## config.mk

```make
export PLATFORM = ihp-sg13g2
export DESIGN_NAME = dmem_arbiter
export DESIGN_NICKNAME = d
export VERILOG_FILES = /design/src/rtl/dmem_arbiter.sv
export SDC_FILE = /design/constraint.sdc
export NUM_CORES = 1
export LEC_CHECK = 0
export BUFFER_PORTS_ARGS = -buffer_cell sg13g2_buf_4
export CORE_MARGIN = 24
export CORE_UTILIZATION = 35
export CTS_CLUSTER_SIZE = 7
export DETAILED_ROUTE_END_ITERATION = 10
export GPL_ROUTABILITY_DRIVEN = 0
export HOLD_SLACK_MARGIN = 0.08
export PLACE_DENSITY = 0.67
export SYNTH_ARGS = -nofsm -noshare
export SYNTH_HDL_FRONTEND = slang
export SYNTH_SLANG_ARGS = --single-unit
```

## constraint.sdc

```tcl
create_clock -name clk -period 1.3 [get_ports clk]
set_clock_uncertainty 0.1 [all_clocks]
set_input_delay 0.195 -clock clk [delete_from_list [all_inputs] [get_ports clk]]
set_output_delay 0.195 -clock clk [all_outputs]
set_load 0.03 [all_outputs]
```

## src/rtl/dmem_arbiter.sv

```systemverilog
// Data RAM sequencer shared by the CPU load/store port (C) and a debug/loader DMA port (D).
// Handles range/alignment checks, sub-word load formatting and read-modify-write sub-word stores.
module dmem_arbiter #(
  parameter int          DEPTH        = 1024,
  parameter int          AW           = 10,
  parameter logic [31:0] BASE_ADDR    = 32'h1000,
  parameter int          STARVE_LIMIT = 4
) (
  input  logic          clk,
  input  logic          rst_n,
  input  logic          c_req,
  input  logic          c_we,
  input  logic [31:0]   c_addr,
  input  logic [31:0]   c_wdata,
  input  logic [1:0]    c_size,
  input  logic          c_signed,
  output logic [31:0]   c_rdata,
  output logic          c_ack,
  output logic          c_err,
  input  logic          d_req,
  input  logic          d_we,
  input  logic [31:0]   d_addr,
  input  logic [31:0]   d_wdata,
  output logic [31:0]   d_rdata,
  output logic          d_ack,
  output logic          d_err,
  output logic          stall,
  output logic [AW-1:0] mem_addr,
  output logic          mem_re,
  output logic          mem_we,
  output logic [31:0]   mem_wdata,
  input  logic [31:0]   mem_rdata
);

  localparam int              SW         = $clog2(STARVE_LIMIT + 1);
  localparam logic [SW-1:0]   STARVE_MAX = SW'(STARVE_LIMIT);
  localparam logic [31:0]     SPAN       = 32'(4 * DEPTH);
  localparam logic [1:0]      SZ_BYTE    = 2'b00;
  localparam logic [1:0]      SZ_HALF    = 2'b01;
  localparam logic [1:0]      SZ_WORD    = 2'b10;

  typedef enum logic [2:0] {S_IDLE, S_ISSUE, S_WAIT, S_MERGE, S_DONE} state_e;

  state_e        state_q, state_d;
  logic          gnt_d_q, gnt_d_d;   // 1 = current transaction belongs to port D
  logic          we_q, we_d;
  logic [31:0]   addr_q, addr_d;
  logic [31:0]   wdata_q, wdata_d;
  logic [1:0]    size_q, size_d;
  logic          sgn_q, sgn_d;
  logic [31:0]   merge_q, merge_d;
  logic [31:0]   c_rdata_q, c_rdata_d;
  logic [31:0]   d_rdata_q, d_rdata_d;
  logic          c_ack_q, c_ack_d, c_err_q, c_err_d;
  logic          d_ack_q, d_ack_d, d_err_q, d_err_d;
  logic [SW-1:0] starve_q, starve_d;

  logic [31:0]   offs;
  logic [AW-1:0] widx;
  logic          acc_err, word_store;
  logic          finish, fin_err;

  function automatic logic [31:0] fmt_load(input logic [31:0] w, input logic [1:0] a,
                                           input logic [1:0] sz, input logic sg);
    logic [7:0]  b;
    logic [15:0] h;
    b = w[{a, 3'b000} +: 8];
    h = a[1] ? w[31:16] : w[15:0];
    case (sz)
      SZ_BYTE: return {{24{sg & b[7]}}, b};
      SZ_HALF: return {{16{sg & h[15]}}, h};
      default: return w;
    endcase
  endfunction

  function automatic logic [31:0] merge_word(input logic [31:0] w, input logic [15:0] wd,
                                             input logic [1:0] a, input logic [1:0] sz);
    logic [31:0] m;
    m = w;
    if (sz == SZ_BYTE)  m[{a, 3'b000} +: 8] = wd[7:0];
    else if (a[1])      m[31:16] = wd;
    else                m[15:0]  = wd;
    return m;
  endfunction

  // Decode works on the latched request, so it is stable for the whole transaction.
  always_comb begin
    offs       = addr_q - BASE_ADDR;
    widx       = offs[AW+1:2];
    acc_err    = (addr_q < BASE_ADDR) || (offs >= SPAN) || (size_q == 2'b11) ||
                 ((size_q == SZ_HALF) && addr_q[0]) ||
                 ((size_q == SZ_WORD) && (addr_q[1:0] != 2'b00));
    word_store = we_q && (size_q == SZ_WORD);
  end

  always_comb begin
    // NOTE: every variable gets a default here so no path leaves it unassigned (no latches).
    state_d   = state_q;
    gnt_d_d   = gnt_d_q;
    we_d      = we_q;
    addr_d    = addr_q;
    wdata_d   = wdata_q;
    size_d    = size_q;
    sgn_d     = sgn_q;
    merge_d   = merge_q;
    c_rdata_d = c_rdata_q;
    d_rdata_d = d_rdata_q;
    c_ack_d   = 1'b0;
    c_err_d   = 1'b0;
    d_ack_d   = 1'b0;
    d_err_d   = 1'b0;
    starve_d  = d_req ? starve_q : '0;
    finish    = 1'b0;
    fin_err   = 1'b0;

    case (state_q)
      S_IDLE: begin
        if (c_req && !(d_req && (starve_q == STARVE_MAX))) begin
          gnt_d_d = 1'b0;
          we_d    = c_we;
          addr_d  = c_addr;
          wdata_d = c_wdata;
          size_d  = c_size;
          sgn_d   = c_signed;
          state_d = S_ISSUE;
          if (d_req && (starve_q != STARVE_MAX)) starve_d = starve_q + 1'b1;
        end else if (d_req) begin
          gnt_d_d  = 1'b1;
          we_d     = d_we;
          addr_d   = d_addr;
          wdata_d  = d_wdata;
          size_d   = SZ_WORD;
          sgn_d    = 1'b0;
          state_d  = S_ISSUE;
          starve_d = '0;
        end
      end
      S_ISSUE: begin
        if (acc_err) begin
          finish  = 1'b1;
          fin_err = 1'b1;
          if (gnt_d_q) d_rdata_d = '0;
          else         c_rdata_d = '0;
        end else if (word_store) begin
          finish = 1'b1;
        end else begin
          state_d = S_WAIT;
        end
      end
      S_WAIT: begin
        if (we_q) begin
          merge_d = merge_word(mem_rdata, wdata_q[15:0], addr_q[1:0], size_q);
          state_d = S_MERGE;
        end else begin
          finish = 1'b1;
          if (gnt_d_q) d_rdata_d = mem_rdata;
          else         c_rdata_d = fmt_load(mem_rdata, addr_q[1:0], size_q, sgn_q);
        end
      end
      S_MERGE: finish  = 1'b1;
      S_DONE:  state_d = S_IDLE;
      default: state_d = S_IDLE;
    endcase

    // Ack/err are registered so they are high for exactly the DONE cycle.
    if (finish) begin
      state_d = S_DONE;
      if (gnt_d_q) begin
        d_ack_d = 1'b1;
        d_err_d = fin_err;
      end else begin
        c_ack_d = 1'b1;
        c_err_d = fin_err;
      end
    end
  end

  // NOTE: state is updated only with non-blocking assignments so every flop samples pre-edge values.
  always_ff @(posedge clk or negedge rst_n) begin
    if (!rst_n) begin
      state_q   <= S_IDLE;
      gnt_d_q   <= 1'b0;
      we_q      <= 1'b0;
      addr_q    <= '0;
      wdata_q   <= '0;
      size_q    <= '0;
      sgn_q     <= 1'b0;
      merge_q   <= '0;
      c_rdata_q <= '0;
      d_rdata_q <= '0;
      c_ack_q   <= 1'b0;
      c_err_q   <= 1'b0;
      d_ack_q   <= 1'b0;
      d_err_q   <= 1'b0;
      starve_q  <= '0;
    end else begin
      state_q   <= state_d;
      gnt_d_q   <= gnt_d_d;
      we_q      <= we_d;
      addr_q    <= addr_d;
      wdata_q   <= wdata_d;
      size_q    <= size_d;
      sgn_q     <= sgn_d;
      merge_q   <= merge_d;
      c_rdata_q <= c_rdata_d;
      d_rdata_q <= d_rdata_d;
      c_ack_q   <= c_ack_d;
      c_err_q   <= c_err_d;
      d_ack_q   <= d_ack_d;
      d_err_q   <= d_err_d;
      starve_q  <= starve_d;
    end
  end

  // RAM strobes come straight from state, so an async reset kills them in the same instant.
  always_comb begin
    mem_re    = (state_q == S_ISSUE) && !acc_err && !word_store;
    mem_we    = ((state_q == S_ISSUE) && !acc_err && word_store) || (state_q == S_MERGE);
    mem_addr  = (((state_q == S_ISSUE) && !acc_err) || (state_q == S_MERGE)) ? widx : '0;
    mem_wdata = '0;
    if ((state_q == S_ISSUE) && word_store) mem_wdata = wdata_q;
    else if (state_q == S_MERGE)            mem_wdata = merge_q;
  end

  assign c_rdata = c_rdata_q;
  assign c_ack   = c_ack_q;
  assign c_err   = c_err_q;
  assign d_rdata = d_rdata_q;
  assign d_ack   = d_ack_q;
  assign d_err   = d_err_q;
  assign stall   = c_req & ~c_ack_q;

endmodule
```

==> Implementation_results.wiki, run 1 <==
{| class="wikitable"
! Metric !! Value
|-
| Status || finished with violations
|-
| Violated checks || fanout limit, setup timing
|-
| Clock sink count || 175
|-
| Worst setup slack after placement || -0.202 ns
|-
| Hold slack || 0.156 ns
|-
| Final Critical Period || 1.85 ns
|-
| Layout Cell Area excl Fill || 0.0284 mm^2
|-
| Class of the tightest hold or removal check || reg2reg
|-
| Global-route wire length before repair || 83.7 mm
|-
| Final HPWL from detailed placement || 42.6 mm
|-
| Cell count after placement || 1482
|-
| Number of cells in the finished layout apart from fillers || 1743
|-
| Post-synthesis net count || 1213
|-
| Endpoint arrival time on the critical path || 1.55 ns
|-
| Antenna cells || 0
|-
| Layout cell share with drive strength beyond 1 || 30.0%
|-
| YS warnings || 1
|-
| Worst Path Class, Setup || reg2out
|-
| Vertical die dimension || 268 um
|-
| Number of nets with antenna violations after routing || 0
|-
| Static leakage power || 1510 nW
|-
| Root cell of the clock tree || sg13g2_buf_8
|-
| Synth area leader || sg13g2_dfrbpq_1
|-
| Post-route fraction of the period consumed by the critical path || 142%
|-
| Die width || 268 um
|-
| Relative area change from synthesis to final layout || 67.5%
|-
| CTS tree || done
|-
| Maximum number of pins on one net before global-route repair || 17
|-
| CP Buf/Inv Count || 4
|-
| Via count || 10564
|-
| Gr usage total || 10.3%
|-
| Routed wire length || 58.1 mm
|-
| Number of synthesized register bits || 175
|-
| Sequential share of power || 42.1%
|-
| Category of the worst setup path launch point || flip-flop
|-
| Setup crit end kind || output pin
|-
| Most instantiated cells after synthesis || sg13g2_dfrbpq_1, sg13g2_a21oi_1, sg13g2_a22oi_1, sg13g2_o21ai_1, sg13g2_nand2_1
|-
| Delay of the slowest critical-path stage || 0.18 ns
|-
| Max Clk Rate || 0.541 GHz
|-
| Fraction of power consumed by combinational cells || 38.8%
|-
| IO Port Bufs || 281
|-
| Cell-by-cell trace of the critical path || nor4_2 -> nand4_1 -> buf_4 -> nor3_2 -> a21oi_2 -> buf_8 -> buf_1 -> nor2b_2 -> buf_8
|-
| Detailed router's first-iteration violation count || 829
|-
| Max-slew violations || 0
|-
| Clock input transition at the sequential cells of the worst setup and hold paths || 0.03 ns
|-
| Die area || 0.0719 mm^2
|-
| Max-cap viol count || 0
|-
| Required @ worst endpoint || 1.00 ns
|-
| Dpl cell area || 0.0229 mm^2
|-
| Final-report hold violation count || 0
|-
| Boundary pin count || 282
|-
| Switching power as a share of total power || 30.0%
|-
| Vias per Instance || 6.06
|-
| Placement Rows || 57
|-
| Top cells by area, synth || sg13g2_dfrbpq_1, sg13g2_a21oi_1, sg13g2_a22oi_1
|-
| Core area || 0.0474 mm^2
|-
| Dominant delay contributor by cell family on the critical path || simple AND/OR/NAND/NOR gates
|-
| Fill cell instance count of the final layout || 2332
|-
| Final net count || 1899
|-
| Internal cell power || 20.2 mW
|-
| Leading cell type by number of instances after synthesis || sg13g2_dfrbpq_1
|-
| Number of buffers created by CTS || 49
|-
| Worst-case vdd ir drop || 26.4 mV
|-
| Initial antenna violation count || 0
|-
| Rel. slew slack || 88.0%
|-
| Area share of the largest cell type after synthesis || 50.6%
|-
| Register area share after synthesis || 50.6%
|-
| Power per cell area || 1020 mW/mm^2
|-
| Top FF cell, synth || sg13g2_dfrbpq_1
|-
| Number of H-tree levels || 5
|-
| Slowest stage cell on the critical path || sg13g2_dfrbpq_1
|-
| Post-synthesis cell count || 1044
|-
| Number of distinct library cell variants in the gate-level netlist after synthesis || 32
|-
| Routed WL per cell || 33.3 um
|-
| Post-layout power || 28.8 mW
|-
| Power share of the clock group || 19.1%
|-
| Switching power summed over all nets || 8.66 mW
|-
| Number of max-fanout violations in the final report || 1
|-
| PnR worst setup slack || -0.548 ns
|-
| Buffer depth of the longest clock path || 3
|-
| Total of endpoints with negative setup slack in the final report || 113
|-
| Effective utilization at floorplan || 35.8%
|-
| Summed instance area of the synthesized netlist || 0.0170 mm^2
|-
| Clock network latency to the later pin of the worst-skew pair || 0.38 ns
|-
| Total congestion overflow || 0
|-
| Vias in the first global route || 10639
|-
| Synthesized area per cell || 16.2 um^2
|-
| Setup repair after global routing missed its margin || true
|-
| Maximum net fanout on the critical path || 2
|-
| Pre-antenna DRT Iters || 5
|-
| Setup TNS after final layout || -35.72 ns
|-
| Cell mode on critical path || sg13g2_buf_8
|-
| Remaining DRCs || 0
|-
| Inserted tap cell count || 0
|-
| Worst Tran Pin Value || 0.302 ns
|-
| End-of-flow core utilization || 59.9%
|}
## layer usage
metal   wire [um]  track usage, %  vias up
Metal2      30600            26.7     4910
Metal5         85               0        -
Metal3      23400            15.0      482
Metal1          -               -     5163
Metal4       3900           0.856        9
## flip-flops by register name, summed over array words and instances (netlist names)
name / cells
state_q: 3
d_ack: 1
wdata_q: 32
c_rdata: 32
c_err: 1
merge_q: 32
d_rdata: 32
addr_q: 32
c_ack: 1
size_q: 2
starve_q: 3
d_err: 1
sgn_q: 1
we_q: 1
gnt_d_q: 1
## timing repair
| item | in CTS | in global routing |
|---|---|---|
| resized for setup | 70 | 62 |
| endpoints found under the hold margin | 156 | 0 |
| hold buffers | 169 | 0 |
| setup buffers | 13 | 20 |
| setup endpoints to repair | 116 | 192 |
| pin swaps | 26 | 32 |
## kinds of logic after synthesis
kind of cell / share of synthesized area, %
muxes: 5.36
AOI/OAI and AO/OA: 20.8
DFF: 50.6
xor gates and xnor gates: 0.0856
and+or+nand+nor: 16.1
buffers and inverters: 7.04
## cell type report
| type | instances | area, um^2 | share of cell area, % |
|---|---|---|---|
| timing repair buffer | 725 | 10600 | 37.3 |
| sequential | 175 | 8590 | 30.3 |
| multi-input combinational | 721 | 7300 | 25.7 |
| clock buffer | 49 | 1500 | 5.30 |
| inverter | 58 | 332 | 1.17 |
| clock inverter | 15 | 81.6 | 0.288 |
## power groups by stage
stage	logic (mW)	clock network (mW)	registers, mW
4_1_cts	10.6	5.52	12.1
5_1_grt	12.0	5.80	12.3
6_report	11.2	5.52	12.1
3_3_place_gp	9.61	0	12.1
3_5_place_dp	9.78	0	12.1
2_1_floorplan	4.62	0	12.5
## worst paths after layout
path                       startpoint          end  slack, ns  depth (start not counted)
setup / recovery           addr_q[27]  mem_addr[0]      -0.55                          9
hold / removal                gnt_d_q        c_ack       0.16                          1
setup reg to reg           addr_q[27]  c_rdata[26]      -0.34                         11
hold reg to reg               gnt_d_q        c_ack       0.16                          1
max in group asynchronous       rst_n   addr_q[11]       0.28                          4
min in group asynchronous       rst_n  merge_q[30]       0.33                          2
## layout by cell type (no fill, tap or decap), drive strengths merged
cell         instances
buf                605
dfrbpq             175
dlygate4sd3        169
a21oi              148
a22oi               86
o21ai               84
nand2               83
inv                 73
nor2                70
and2                61
mux2                48
nor2b               39
nand3               29
a21o                29
a221oi               8
nor4                 8
nor3                 7
nand2b               6
nand3b               5
or2                  4
nand4                2
or3                  1
and3                 1
mux4                 1
xnor2                1
Power figures use the tool's default switching activity.
==> inputs of run 2 (changes only) <==
- CELL_PAD_IN_SITES_DETAIL_PLACEMENT: default -> 0
- CELL_PAD_IN_SITES_GLOBAL_PLACEMENT: default -> 1
- PLACE_DENSITY: 0.67 -> 0.81
==> Implementation_results.wiki, run 2 (synthesis gave the netlist of run 1 again) <==
{| class="wikitable"
! Metric !! Value
|-
| Status || finished with violations (unchanged)
|-
| Violated checks || fanout limit, setup timing (unchanged)
|-
| Worst min-delay path startpoint || gnt_d_q (unchanged)
|-
| Switching power summed over all nets || 8.71 mW (was 8.66 mW)
|-
| Die width || 268 um (unchanged)
|-
| Routed wire length || 57.3 mm (was 58.1 mm)
|-
| Clock input transition at the sequential cells of the worst setup and hold paths || 0.03 ns (about the same)
|-
| Post-route fraction of the period consumed by the critical path || 141% (was 142%)
|-
| Dpl cell area || 0.0229 mm^2 (about the same)
|-
| Clock network latency to the later pin of the worst-skew pair || 0.37 ns (was 0.38 ns)
|-
| Category of the worst setup path launch point || flip-flop (unchanged)
|-
| Power per cell area || 1020 mW/mm^2 (about the same)
|-
| Remaining DRCs || 0 (unchanged)
|-
| Initial antenna violation count || 0 (unchanged)
|-
| Maximum net fanout on the critical path || 2 (unchanged)
|-
| Inserted tap cell count || 0 (unchanged)
|-
| Sequential share of power || 41.7% (was 42.1%)
|-
| Layout Cell Area excl Fill || 0.0286 mm^2 (was 0.0284 mm^2)
|-
| Layout cell share with drive strength beyond 1 || 30.6% (was 30.0%)
|-
| Cells on worst reg2reg path || 10 (was 11)
|-
| Max Clk Rate || 0.544 GHz (was 0.541 GHz)
|-
| Worst hold endpoint || c_ack (unchanged)
|-
| End-of-flow core utilization || 60.3% (was 59.9%)
|-
| Required @ worst endpoint || 1.00 ns (about the same)
|-
| Max-cap viol count || 0 (unchanged)
|-
| Highest-count cells in the layout ignoring fill and taps || sg13g2_buf_4, sg13g2_dfrbpq_1, sg13g2_dlygate4sd3_1 (was sg13g2_buf_4, sg13g2_dlygate4sd3_1, sg13g2_dfrbpq_1)
|-
| Pre-antenna DRT Iters || 4 (was 5)
|-
| Effective utilization at floorplan || 35.8% (unchanged)
|-
| Flop2flop setup slack || -0.30 ns (was -0.34 ns)
|-
| Maximum number of pins on one net before global-route repair || 17 (unchanged)
|-
| Total of endpoints with negative setup slack in the final report || 123 (was 113)
|-
| Internal cell power || 20.4 mW (was 20.2 mW)
|-
| IO Port Bufs || 281 (unchanged)
|-
| Final Critical Period || 1.84 ns (was 1.85 ns)
|-
| Capture point of the worst reg-to-reg path || c_rdata[24] (was c_rdata[26])
|-
| Worst Path Class, Setup || reg2out (unchanged)
|-
| Clock sink count || 175 (unchanged)
|-
| Most common library cell in the layout ignoring fill and taps || sg13g2_buf_4 (unchanged)
|-
| Switching power as a share of total power || 29.9% (was 30.0%)
|-
| Root cell of the clock tree || sg13g2_buf_8 (unchanged)
|-
| Fraction of power consumed by combinational cells || 39.6% (was 38.8%)
|-
| Setup crit end kind || output pin (unchanged)
|-
| Global-route wire length before repair || 83.2 mm (was 83.7 mm)
|-
| Vias in the first global route || 10691 (was 10639)
|-
| Static leakage power || 1500 nW (was 1510 nW)
|-
| Antenna cells || 0 (unchanged)
|-
| Buffer depth of the longest clock path || 3 (unchanged)
|-
| Number of nets with antenna violations after routing || 0 (unchanged)
|-
| Final-report hold violation count || 0 (unchanged)
|-
| Vertical die dimension || 268 um (unchanged)
|-
| Max-slew violations || 0 (unchanged)
|-
| Power share of the clock group || 18.7% (was 19.1%)
|-
| Worst Tran Pin Value || 0.317 ns (was 0.302 ns)
|-
| Rel. slew slack || 87.4% (was 88.0%)
|-
| Routed WL per cell || 32.7 um (was 33.3 um)
|-
| Detailed router's first-iteration violation count || 673 (was 829)
|-
| Class of the tightest hold or removal check || reg2reg (unchanged)
|-
| Count of cells along the worst hold path || 1 (unchanged)
|-
| PnR worst setup slack || -0.539 ns (was -0.548 ns)
|-
| Number of buffers created by CTS || 49 (unchanged)
|-
| Gr usage total || 10.2% (was 10.3%)
|-
| Number of max-fanout violations in the final report || 1 (unchanged)
|-
| Worst-case vdd ir drop || 22.9 mV (was 26.4 mV)
|-
| Setup repair after global routing missed its margin || true (unchanged)
|-
| Placement Rows || 57 (unchanged)
|-
| Start of the worst register-to-register path || addr_q[26] (was addr_q[27])
|-
| Final net count || 1909 (was 1899)
|-
| Vias per Instance || 6.04 (was 6.06)
|-
| Die area || 0.0719 mm^2 (unchanged)
|-
| Number of H-tree levels || 5 (unchanged)
|-
| Endpoint arrival time on the critical path || 1.54 ns (was 1.55 ns)
|-
| Fill cell instance count of the final layout || 2333 (was 2332)
|-
| Via count || 10583 (was 10564)
|-
| Core area || 0.0474 mm^2 (unchanged)
|-
| Setup TNS after final layout || -35.97 ns (was -35.72 ns)
|-
| Worst setup slack after placement || -0.215 ns (was -0.202 ns)
|-
| Boundary pin count || 282 (unchanged)
|-
| Relative area change from synthesis to final layout || 68.6% (was 67.5%)
|-
| CTS tree || done (unchanged)
|-
| Final HPWL from detailed placement || 42.5 mm (was 42.6 mm)
|-
| Total congestion overflow || 0 (unchanged)
|}
## run 2: how the worst max path moves through the flow
stage	from	to	slack, ns	cells after the start
6_report	addr_q[26]	mem_addr[2]	-0.54	8
5_1_grt	addr_q[27]	mem_re	-0.65	8
4_1_cts	addr_q[20]	mem_addr[5]	-0.51	8
3_5_place_dp	addr_q[31]	mem_addr[5]	-0.21	8
3_3_place_gp	addr_q[31]	mem_addr[9]	-0.21	8
2_1_floorplan	addr_q[27]	mem_addr[0]	-0.0009	6
## run 2: cell type report
class / count / area [um^2] / area share [%]
clock buffer: 49 / 1500 / 5.26
timing repair buffer: 735 / 10700 / 37.4
inverter: 58 / 328 / 1.15
clock inverter: 15 / 81.6 / 0.286
sequential: 175 / 8590 / 30.0
multi-input combinational: 721 / 7400 / 25.9
## run 2: power by group through the flow
stage	Sequential [mW]	Clock, mW	Combinational (mW)
global placement	12.1	0	9.61
finish	12.1	5.45	11.5
detailed placement	12.1	0	9.78
floorplan	12.5	0	4.62
CTS	12.1	5.47	10.9
global route	12.3	5.73	12.4
## run 2: per-stage QoR
step	instances	hold WS, ns	total power [mW]
finish	1753	0.171	29.1
global route	1753	0.180	30.4
CTS	1734	0.162	28.5
detailed placement	1484	0.154	21.9
global placement	1484	0.138	21.7
floorplan	1044	0.132	17.1
## run 2: repair_timing
item,4_1_cts,5_1_grt
endpoints found under the hold margin,158,0
gates resized for setup,88,61
gates cloned,0,0
setup buffers,20,22
setup endpoints to repair,126,178
pin swaps,47,33
hold buffers,168,0
## run 2: worst max-delay path: stages (launching register included)
cell             delay (ns)
sg13g2_dfrbpq_1        0.19
sg13g2_nor4_2          0.16
sg13g2_nand4_1         0.16
sg13g2_buf_4           0.12
sg13g2_nor3_2          0.12
sg13g2_a21oi_2         0.12
sg13g2_buf_1           0.12
sg13g2_nor2b_2         0.06
sg13g2_buf_4           0.12
## run 2: routing by layer
metal | GRT usage, % | wire [um]
Metal2 | 25.5 | 29700
Metal3 | 15.8 | 24700
Metal4 | 0.523 | 2870
Metal5 | 0 | 38
==> inputs of run 3 (changes only) <==
==> constraint.sdc (replaced) <==
create_clock -name clk -period 1.3 [get_ports clk]
set_clock_uncertainty 0.1 [all_clocks]
set_input_delay 0 -clock clk [delete_from_list [all_inputs] [get_ports clk]]
set_output_delay 0 -clock clk [all_outputs]
set_load 0.03 [all_outputs]
==> Implementation_results.wiki, run 3 (synthesis gave the netlist of run 1 again) <==
{| class="wikitable"
! Metric !! Value
|-
| Clock network latency to the later pin of the worst-skew pair || 0.37 ns (about the same)
|-
| Placement Rows || 57 (unchanged)
|-
| Delay of the slowest critical-path stage || 0.19 ns (about the same)
|-
| Boundary pin count || 282 (unchanged)
|-
| Routed wire length || 57.5 mm (was 57.3 mm)
|-
| Status || finished with violations (unchanged)
|-
| Number of buffers created by CTS || 49 (unchanged)
|-
| Class of the tightest hold or removal check || in2reg (was reg2reg)
|-
| Violated checks || fanout limit, setup timing (unchanged)
|-
| Routed WL per cell || 33.4 um (was 32.7 um)
|-
| Vias in the first global route || 10573 (was 10691)
|-
| End-of-flow core utilization || 59.6% (was 60.3%)
|-
| Layout cell share with drive strength beyond 1 || 30.4% (was 30.6%)
|-
| Final HPWL from detailed placement || 42.7 mm (was 42.5 mm)
|-
| Detailed router's first-iteration violation count || 656 (was 673)
|-
| Die area || 0.0719 mm^2 (unchanged)
|-
| Inserted tap cell count || 0 (unchanged)
|-
| Worst Tran Pin Value || 0.286 ns (was 0.317 ns)
|-
| Endpoint arrival time on the critical path || 1.59 ns (was 1.54 ns)
|-
| Static leakage power || 1530 nW (was 1500 nW)
|-
| Vertical die dimension || 268 um (unchanged)
|-
| DRT Metal2 WL || 29.4 mm (was 29.7 mm)
|-
| Metal4 wire len || 2.78 mm (was 2.87 mm)
|-
| Slowest stage cell on the critical path || sg13g2_dfrbpq_1 (unchanged)
|-
| Required @ worst endpoint || 1.20 ns (was 1.00 ns)
|-
| Via count || 10424 (was 10583)
|-
| Initial antenna violation count || 0 (unchanged)
|-
| Final Critical Period || 1.69 ns (was 1.84 ns)
|-
| Dominant delay contributor by cell family on the critical path || simple AND/OR/NAND/NOR gates (unchanged)
|-
| Post-route fraction of the period consumed by the critical path || 130% (was 141%)
|-
| Final-report hold violation count || 0 (unchanged)
|-
| Hold slack || 0.109 ns (was 0.171 ns)
|-
| Total congestion overflow || 0 (unchanged)
|-
| Most common library cell in the layout ignoring fill and taps || sg13g2_buf_4 (unchanged)
|-
| Final net count || 1878 (was 1909)
|-
| Cell-by-cell trace of the critical path || nor4_2 -> nand4_1 -> buf_2 -> nor3_2 -> buf_2 -> buf_8 -> and3_1 -> buf_8 (was nor4_2 -> nand4_1 -> buf_4 -> nor3_2 -> a21oi_2 -> buf_1 -> nor2b_2 -> buf_4)
|-
| Max-slew violations || 0 (unchanged)
|-
| Gr usage total || 10.2% (about the same)
|-
| Global-route wire length before repair || 82.7 mm (was 83.2 mm)
|-
| Effective utilization at floorplan || 35.8% (unchanged)
|-
| Worst-case vdd ir drop || 22.2 mV (was 22.9 mV)
|-
| Number of H-tree levels || 5 (unchanged)
|-
| Maximum number of pins on one net before global-route repair || 17 (unchanged)
|-
| Antenna cells || 0 (unchanged)
|-
| Number of max-fanout violations in the final report || 1 (unchanged)
|-
| Maximum net fanout on the critical path || 3 (was 2)
|-
| Pre-antenna DRT Iters || 4 (unchanged)
|-
| Sequential share of power || 42.0% (was 41.7%)
|-
| Fraction of power consumed by combinational cells || 39.0% (was 39.6%)
|-
| Switching power as a share of total power || 30.1% (was 29.9%)
|-
| Internal cell power || 20.2 mW (was 20.4 mW)
|-
| Total of endpoints with negative setup slack in the final report || 127 (was 123)
|-
| Vias per Instance || 6.05 (was 6.04)
|-
| Category of the worst setup path launch point || flip-flop (unchanged)
|-
| Relative area change from synthesis to final layout || 66.5% (was 68.6%)
|-
| Worst Path Class, Setup || reg2out (unchanged)
|-
| Switching power summed over all nets || 8.67 mW (was 8.71 mW)
|-
| Die width || 268 um (unchanged)
|-
| Remaining DRCs || 0 (unchanged)
|-
| Core area || 0.0474 mm^2 (unchanged)
|-
| Max Clk Rate || 0.592 GHz (was 0.544 GHz)
|-
| Clock sink count || 175 (unchanged)
|-
| Clock input transition at the sequential cells of the worst setup and hold paths || 0.03 ns (about the same)
|-
| Number of nets with antenna violations after routing || 0 (unchanged)
|-
| IO Port Bufs || 281 (unchanged)
|-
| Detail Route Metal3 WL || 25.3 mm (was 24.7 mm)
|-
| PnR worst setup slack || -0.390 ns (was -0.539 ns)
|-
| Root cell of the clock tree || sg13g2_buf_8 (unchanged)
|-
| Power per cell area || 1020 mW/mm^2 (about the same)
|-
| Setup crit end kind || output pin (unchanged)
|-
| Rel. slew slack || 88.6% (was 87.4%)
|-
| Setup repair after global routing missed its margin || true (unchanged)
|-
| Max-cap viol count || 0 (unchanged)
|-
| Buffer depth of the longest clock path || 3 (unchanged)
|-
| CP Buf/Inv Count || 4 (was 3)
|-
| Highest-count cells in the layout ignoring fill and taps || sg13g2_buf_4, sg13g2_dfrbpq_1, sg13g2_dlygate4sd3_1 (unchanged)
|-
| Power share of the clock group || 19.0% (was 18.7%)
|-
| CTS tree || done (unchanged)
|}
## run 3: cell types whose count changed in the layout (fill, tap and decap cells not counted), sizes merged
cell,change
buf,-32
dlygate4sd3,+1
## run 3: worst reg2reg max path, stage by stage, from the launching register on
cell and delay (ns):
sg13g2_dfrbpq_1 0.19, sg13g2_nor4_2 0.18, sg13g2_nand4_1 0.18, sg13g2_buf_2 0.12, sg13g2_nor3_2 0.12, sg13g2_buf_2 0.13
sg13g2_buf_1 0.09, sg13g2_o21ai_1 0.07, sg13g2_buf_4 0.12, sg13g2_buf_4 0.10, sg13g2_mux2_1 0.13
## run 3: area by class of cell
cell class | count | area (um^2)
Timing Repair Buffer | 704 | 10300
Clock buffer | 49 | 1500
Inverter | 58 | 334
Fill cell | 2319 | 19100
Sequential cell | 175 | 8580
Clock inverter | 15 | 81.6
Multi-Input combinational cell | 721 | 7400
## run 3: timing repair
| action | in CTS | in global routing |
|---|---|---|
| pin swaps | 37 | 39 |
| hold endpoints to repair | 231 | 0 |
| endpoints found under the setup margin | 126 | 198 |
| hold buffers | 169 | 0 |
| gates resized for setup | 93 | 88 |
| setup buffers | 13 | 23 |
## run 3: power by group through the flow
stage | clock [mW] | combinational [mW] | sequential, mW
6_report | 5.48 | 11.3 | 12.1
5_1_grt | 5.75 | 12.1 | 12.3
4_1_cts | 5.48 | 10.5 | 12.1
3_5_place_dp | 0 | 9.36 | 12.1
3_3_place_gp | 0 | 9.19 | 12.1
2_1_floorplan | 0 | 4.56 | 12.5
## run 3: final timing paths
check / from / endpoint / slack [ns] / depth (start not counted)
setup / recovery: addr_q[21] / mem_re / -0.39 / 8
hold / removal: c_signed / sgn_q / 0.11 / 4
setup reg to reg: addr_q[21] / c_rdata[15] / -0.34 / 10
hold reg to reg: gnt_d_q / c_ack / 0.16 / 1
max in group asynchronous: rst_n / d_rdata[14] / 0.44 / 4
min in group asynchronous: rst_n / wdata_q[5] / 0.24 / 3
## run 3: layer usage
metal	part of all wire [%]	track usage (%)
Metal5	0.0035	0
Metal4	4.8	0.809
Metal3	44	16.1
Metal2	51	25.0
## run 3: stage by stage
stage	total power [mW]	area [um^2]	std cells	setup TNS, ns	setup WS, ns
after floorplan	17.0	17000	1044	0	0.0108
after global placement	21.3	22400	1454	-14.10	-0.232
after detailed placement	21.5	22400	1456	-13.95	-0.241
after CTS	28.0	27600	1701	-35.08	-0.432
after global routing	30.2	28200	1722	-45.38	-0.501
final	28.8	28200	1722	-32.58	-0.390
